## src/rtl/rgby_pkg.sv

```systemverilog
// rgby_pkg: shared color-nit widths, color encodings and serializer state encoding.
package rgby_pkg;
    localparam int NIT_WIDTH     = 2;
    localparam int WORD_WIDTH    = 12;
    localparam int NITS_PER_WORD = WORD_WIDTH / NIT_WIDTH;

    localparam logic [NIT_WIDTH-1:0] RED    = 2'd0;
    localparam logic [NIT_WIDTH-1:0] GREEN  = 2'd1;
    localparam logic [NIT_WIDTH-1:0] BLUE   = 2'd2;
    localparam logic [NIT_WIDTH-1:0] YELLOW = 2'd3;

    typedef enum logic [2:0] {
        S_IDLE,
        S_ADDR,
        S_LOAD,
        S_SHIFT,
        S_DONE
    } ser_state_e;
endpackage

```

## src/rtl/ram_color_serializer.sv

```systemverilog
// ram_color_serializer: reads RAM words and streams them out as MSB-first color nits
// over a valid/ready handshake, one word per ADDR/LOAD/SHIFT pass.
module ram_color_serializer #(
    parameter int WORD_WIDTH = rgby_pkg::WORD_WIDTH,
    parameter int NIT_WIDTH  = rgby_pkg::NIT_WIDTH,
    parameter int ADDR_WIDTH = 8
) (
    input  logic                  clk,
    input  logic                  reset,
    input  logic                  start,
    input  logic [ADDR_WIDTH-1:0] startAddress,
    input  logic [ADDR_WIDTH:0]   wordCount,
    output logic [ADDR_WIDTH-1:0] readAddress,
    input  logic [WORD_WIDTH-1:0] readData,
    output logic [NIT_WIDTH-1:0]  color,
    output logic                  colorValid,
    input  logic                  colorReady,
    output logic                  busy,
    output logic                  done
);
    import rgby_pkg::*;

    localparam int NPW = WORD_WIDTH / NIT_WIDTH;
    localparam int NW  = (NPW > 1) ? $clog2(NPW) : 1;
    localparam int CW  = ADDR_WIDTH + 1;

    ser_state_e            state_q, state_d;
    logic [ADDR_WIDTH-1:0] addr_q, addr_d;
    logic [CW-1:0]         rem_q, rem_d;
    logic [WORD_WIDTH-1:0] shift_q, shift_d;
    logic [NW-1:0]         nit_q, nit_d;
    logic                  valid_q, valid_d;
    logic                  busy_q, busy_d;
    logic                  done_q, done_d;
    logic                  hs, last_nit, last_word;

    always_comb begin
        hs        = valid_q && colorReady;
        last_nit  = nit_q == NW'(NPW - 1);
        last_word = rem_q == CW'(1);
        state_d   = state_q;
        addr_d    = addr_q;
        rem_d     = rem_q;
        shift_d   = shift_q;
        nit_d     = nit_q;
        valid_d   = valid_q;
        case (state_q)
            S_IDLE: if (start) begin
                addr_d  = startAddress;
                rem_d   = wordCount;
                state_d = (wordCount == '0) ? S_DONE : S_ADDR;
            end
            S_ADDR: state_d = S_LOAD;
            S_LOAD: begin
                shift_d = readData;
                nit_d   = '0;
                valid_d = 1'b1;
                state_d = S_SHIFT;
            end
            S_SHIFT: if (hs) begin
                shift_d = shift_q << NIT_WIDTH;
                nit_d   = nit_q + NW'(1);
                // the final nit of a word closes it out and either finishes or fetches the next word
                if (last_nit) begin
                    valid_d = 1'b0;
                    rem_d   = rem_q - CW'(1);
                    state_d = last_word ? S_DONE : S_ADDR;
                    addr_d  = last_word ? addr_q : addr_q + ADDR_WIDTH'(1);
                end
            end
            S_DONE: state_d = S_IDLE;
            default: state_d = S_IDLE;
        endcase
        busy_d = (state_d == S_ADDR) || (state_d == S_LOAD) || (state_d == S_SHIFT);
        done_d = state_d == S_DONE;
    end

    always_ff @(posedge clk or posedge reset) begin
        if (reset) begin
            state_q <= S_IDLE;
            addr_q  <= '0;
            rem_q   <= '0;
            shift_q <= '0;
            nit_q   <= '0;
            valid_q <= 1'b0;
            busy_q  <= 1'b0;
            done_q  <= 1'b0;
        end else begin
            state_q <= state_d;
            addr_q  <= addr_d;
            rem_q   <= rem_d;
            shift_q <= shift_d;
            nit_q   <= nit_d;
            valid_q <= valid_d;
            busy_q  <= busy_d;
            done_q  <= done_d;
        end
    end

    assign readAddress = addr_q;
    assign color       = shift_q[WORD_WIDTH-1 -: NIT_WIDTH];
    assign colorValid  = valid_q;
    assign busy        = busy_q;
    assign done        = done_q;
endmodule
```

## config.mk

```make
export PLATFORM = asap7
export DESIGN_NAME = ram_color_serializer
export DESIGN_NICKNAME = d
export VERILOG_FILES = /design/src/rtl/rgby_pkg.sv /design/src/rtl/ram_color_serializer.sv
export SDC_FILE = /design/constraint.sdc
export NUM_CORES = 1
export LEC_CHECK = 0
export BUFFER_PORTS_ARGS = -buffer_cell BUFx2_ASAP7_75t_R
export CAP_MARGIN = 20
export CORE_UTILIZATION = 30
export CORNER = BC
export DETAILED_ROUTE_END_ITERATION = 10
export GPL_TIMING_DRIVEN = 0
export SYNTH_ARGS = -nofsm -noshare
export SYNTH_HDL_FRONTEND = slang
export SYNTH_SLANG_ARGS = --single-unit
```

## constraint.sdc

```tcl
# times in ps, capacitances in fF
create_clock -name clk -period 380 [get_ports clk]
set_input_delay 76 -clock clk [delete_from_list [all_inputs] [get_ports clk]]
set_output_delay 76 -clock clk [all_outputs]
set_load 0.5 [all_outputs]
```

==> out/results.ini <==
[floorplan]
initial_utilization_pct=31.0
fp-row-count=38
dieHeight_um=12.6
core_um2=108
dieArea_um2=158
die_w_um=12.6
num_io_pins=46

[clocking]
cts_hold_buf=0
clk_path_buf_depth=2
cts_resized=0
path_clk_slew_ps=28
cts-htree-levels=2
numClockSinks=37
cts_setup_buffers=0
clock_latency_ps=40
cts-root-buf=BUFx2
cts_buffers=5
cts_tree=done

[setup_path]
worst-path-buf-inv=3
crit_path_frequent_cell=BUFx2
path_cells=BUFx2 > INVx1 > BUFx2
arrival_ps=151
start_kind=register
critical-path-top-delay-family=flip-flops
critPathKind=reg2out
path_max_fanout=10
crit_path_end_kind=output port
critPathSlowestCell=DFFASRHQNx1
cp_data_required_time_ps=304
max_stage_delay_ps=55

[layout]
area_delta_synth_final_pct=24.2
fin_area_um2=41.6
drive_above_1_share_pct=27.1
mostFrequentLayoutCells=BUFx2, INVx1, DFFASRHQNx1, TIEHIx1, AO22x1
fin_util_pct=38.5
diodes=0
fin_nets=368
mostFrequentLayoutCell=BUFx2

[detailed_routing]
wl_per_cell_um=1.80
dr.first_iter.drc_count=78
drc=0
ant_nets=0
vias=2692
routed_wl_um=743
drt-vias-per-instance=6.53
first_pass_iters=3

[logic_synthesis]
synthesis.area_um2=33.5
synth_warnings=1
ys_ff_latch=37
ys.flop_type=DFFASRHQNx1
ys_types=28
syn-mean-instance-area_um2=0.137
synthCells=245
yosysSeqAreaShare_pct=41.9
synth-async-reset-ratio_pct=100

[global_routing]
grt.overflow.total=0
grt_pass1_wl_um=1240
grt_pass1_vias=2508
grtUsageTotal_pct=5.86
grt_max_degree=15

[power]
p_per_area_nw_per_um2=16000
switchingPower_uw=259
power.switching_fraction_pct=39.0
p_leak_uw=0.0210
ir_drop_mv=4.43
combPwrFrac_pct=45.2
p_seq_share_pct=40.8
p_int_uw=407
pwr-share-clk_pct=14.0

[timing]
finalCritPeriodShare_pct=59.6
drv_slew=0
tns_ps=0
hold_viol_final=0
post-route-min-period_ps=227
relSlewSlack_pct=74.3
tightestPinTransition_ps=82.3
setup_viol_count_final=0
grt_setup_unrepaired=no
final.setup_skew_ps=3.53
fmax_ghz=4.41

[placed_design]
port_buffers=45
gp_congestion=0.547
dpl_cell_area_um2=40.9
dpl.hpwl_um=566

[run]
max_cap_viol_count=0

[status]
outcome=finished clean

[hold_path]
min_path_type=reg2reg

## power groups by stage
stage	sequential [uW]	combinational, uW	clock, uW
4_1_cts	272	302	95.3
3_5_place_dp	277	302	0
3_3_place_gp	277	298	0
5_1_grt	277	319	98.8
2_1_floorplan	270	245	0
6_report	272	301	93.1
## metrics by stage
stage | setup slack [ps] | hold WS (ps) | instances | power (uW)
after floorplan | 173 | 38.8 | 281 | 515
after global placement | 139 | 40.0 | 402 | 575
after detailed placement | 139 | 40.6 | 404 | 578
after CTS | 153 | 40.9 | 412 | 670
after global routing | 146 | 42.0 | 412 | 694
final | 153 | 41.2 | 412 | 666
## worst paths after layout
path | slack (ps) | start | to | cells past startpoint
max | 153 | done | done | 3
min | 41 | rem_q[3] | rem_q[3] | 1
max reg2reg | 163 | nit_q[2] | readAddress[0] | 6
min reg2reg | 41 | rem_q[3] | rem_q[3] | 1
max in group asynchronous | 279 | reset | state_q[1] | 3
min in group asynchronous | 48 | reset | readAddress[2] | 2
## layout make-up
type | instances | area [um^2]
clock buffer | 6 | 0.598
clock inverter | 2 | 0.146
buffer | 12 | 1.02
multi-input combinational | 156 | 16.7
tap | 76 | 2.22
tie | 37 | 1.62
timing repair buffer | 47 | 3.57
inverter | 39 | 1.74
fill | 556 | 66.4
sequential | 37 | 14.0
## synthesized netlist by cell type, drive strengths merged (7+ instances only)
master      n  area share, %
NAND2      10            2.6
OR3        13            3.4
BUF        12            3.0
AO22       27             11
DFFASRHQN  37             42
AND2        7            2.0
NOR2        9            2.5
INV        39            5.2
AO21       22            5.7
AOI21       8            2.8
OA21       11            3.4
AND3       12            3.1
## routing by layer
layer | GRT usage, % | wire length, um | up-vias | share of wire, %
M1 | - | - | 1019 | -
M2 | 14.1 | 304 | 1497 | 41
M3 | 11.1 | 343 | 154 | 46
M4 | 2.17 | 72 | 22 | 9.7
M5 | 1.37 | 21 | 0 | 2.8
M6 | 0 | 0 | 0 | 0
M7 | 0 | 0 | - | 0
## flip-flops by register name (all words and copies together), names as in the netlist
register     count
busy             1
nit_q            3
state_q          2
readAddress      8
colorValid       1
rem_q            9
done             1
shift_q         12
## cells by family after synthesis
| group | count (synthesis) | share of synthesized area, % |
|---|---|---|
| other | 1 | 0.131 |
| buffers and inverters | 51 | 8.22 |
| AOI/OAI and AO/OA | 91 | 31.3 |
| DFF | 37 | 41.9 |
| and+or+nand+nor | 65 | 18.5 |
(Power assumes the default switching activity.)
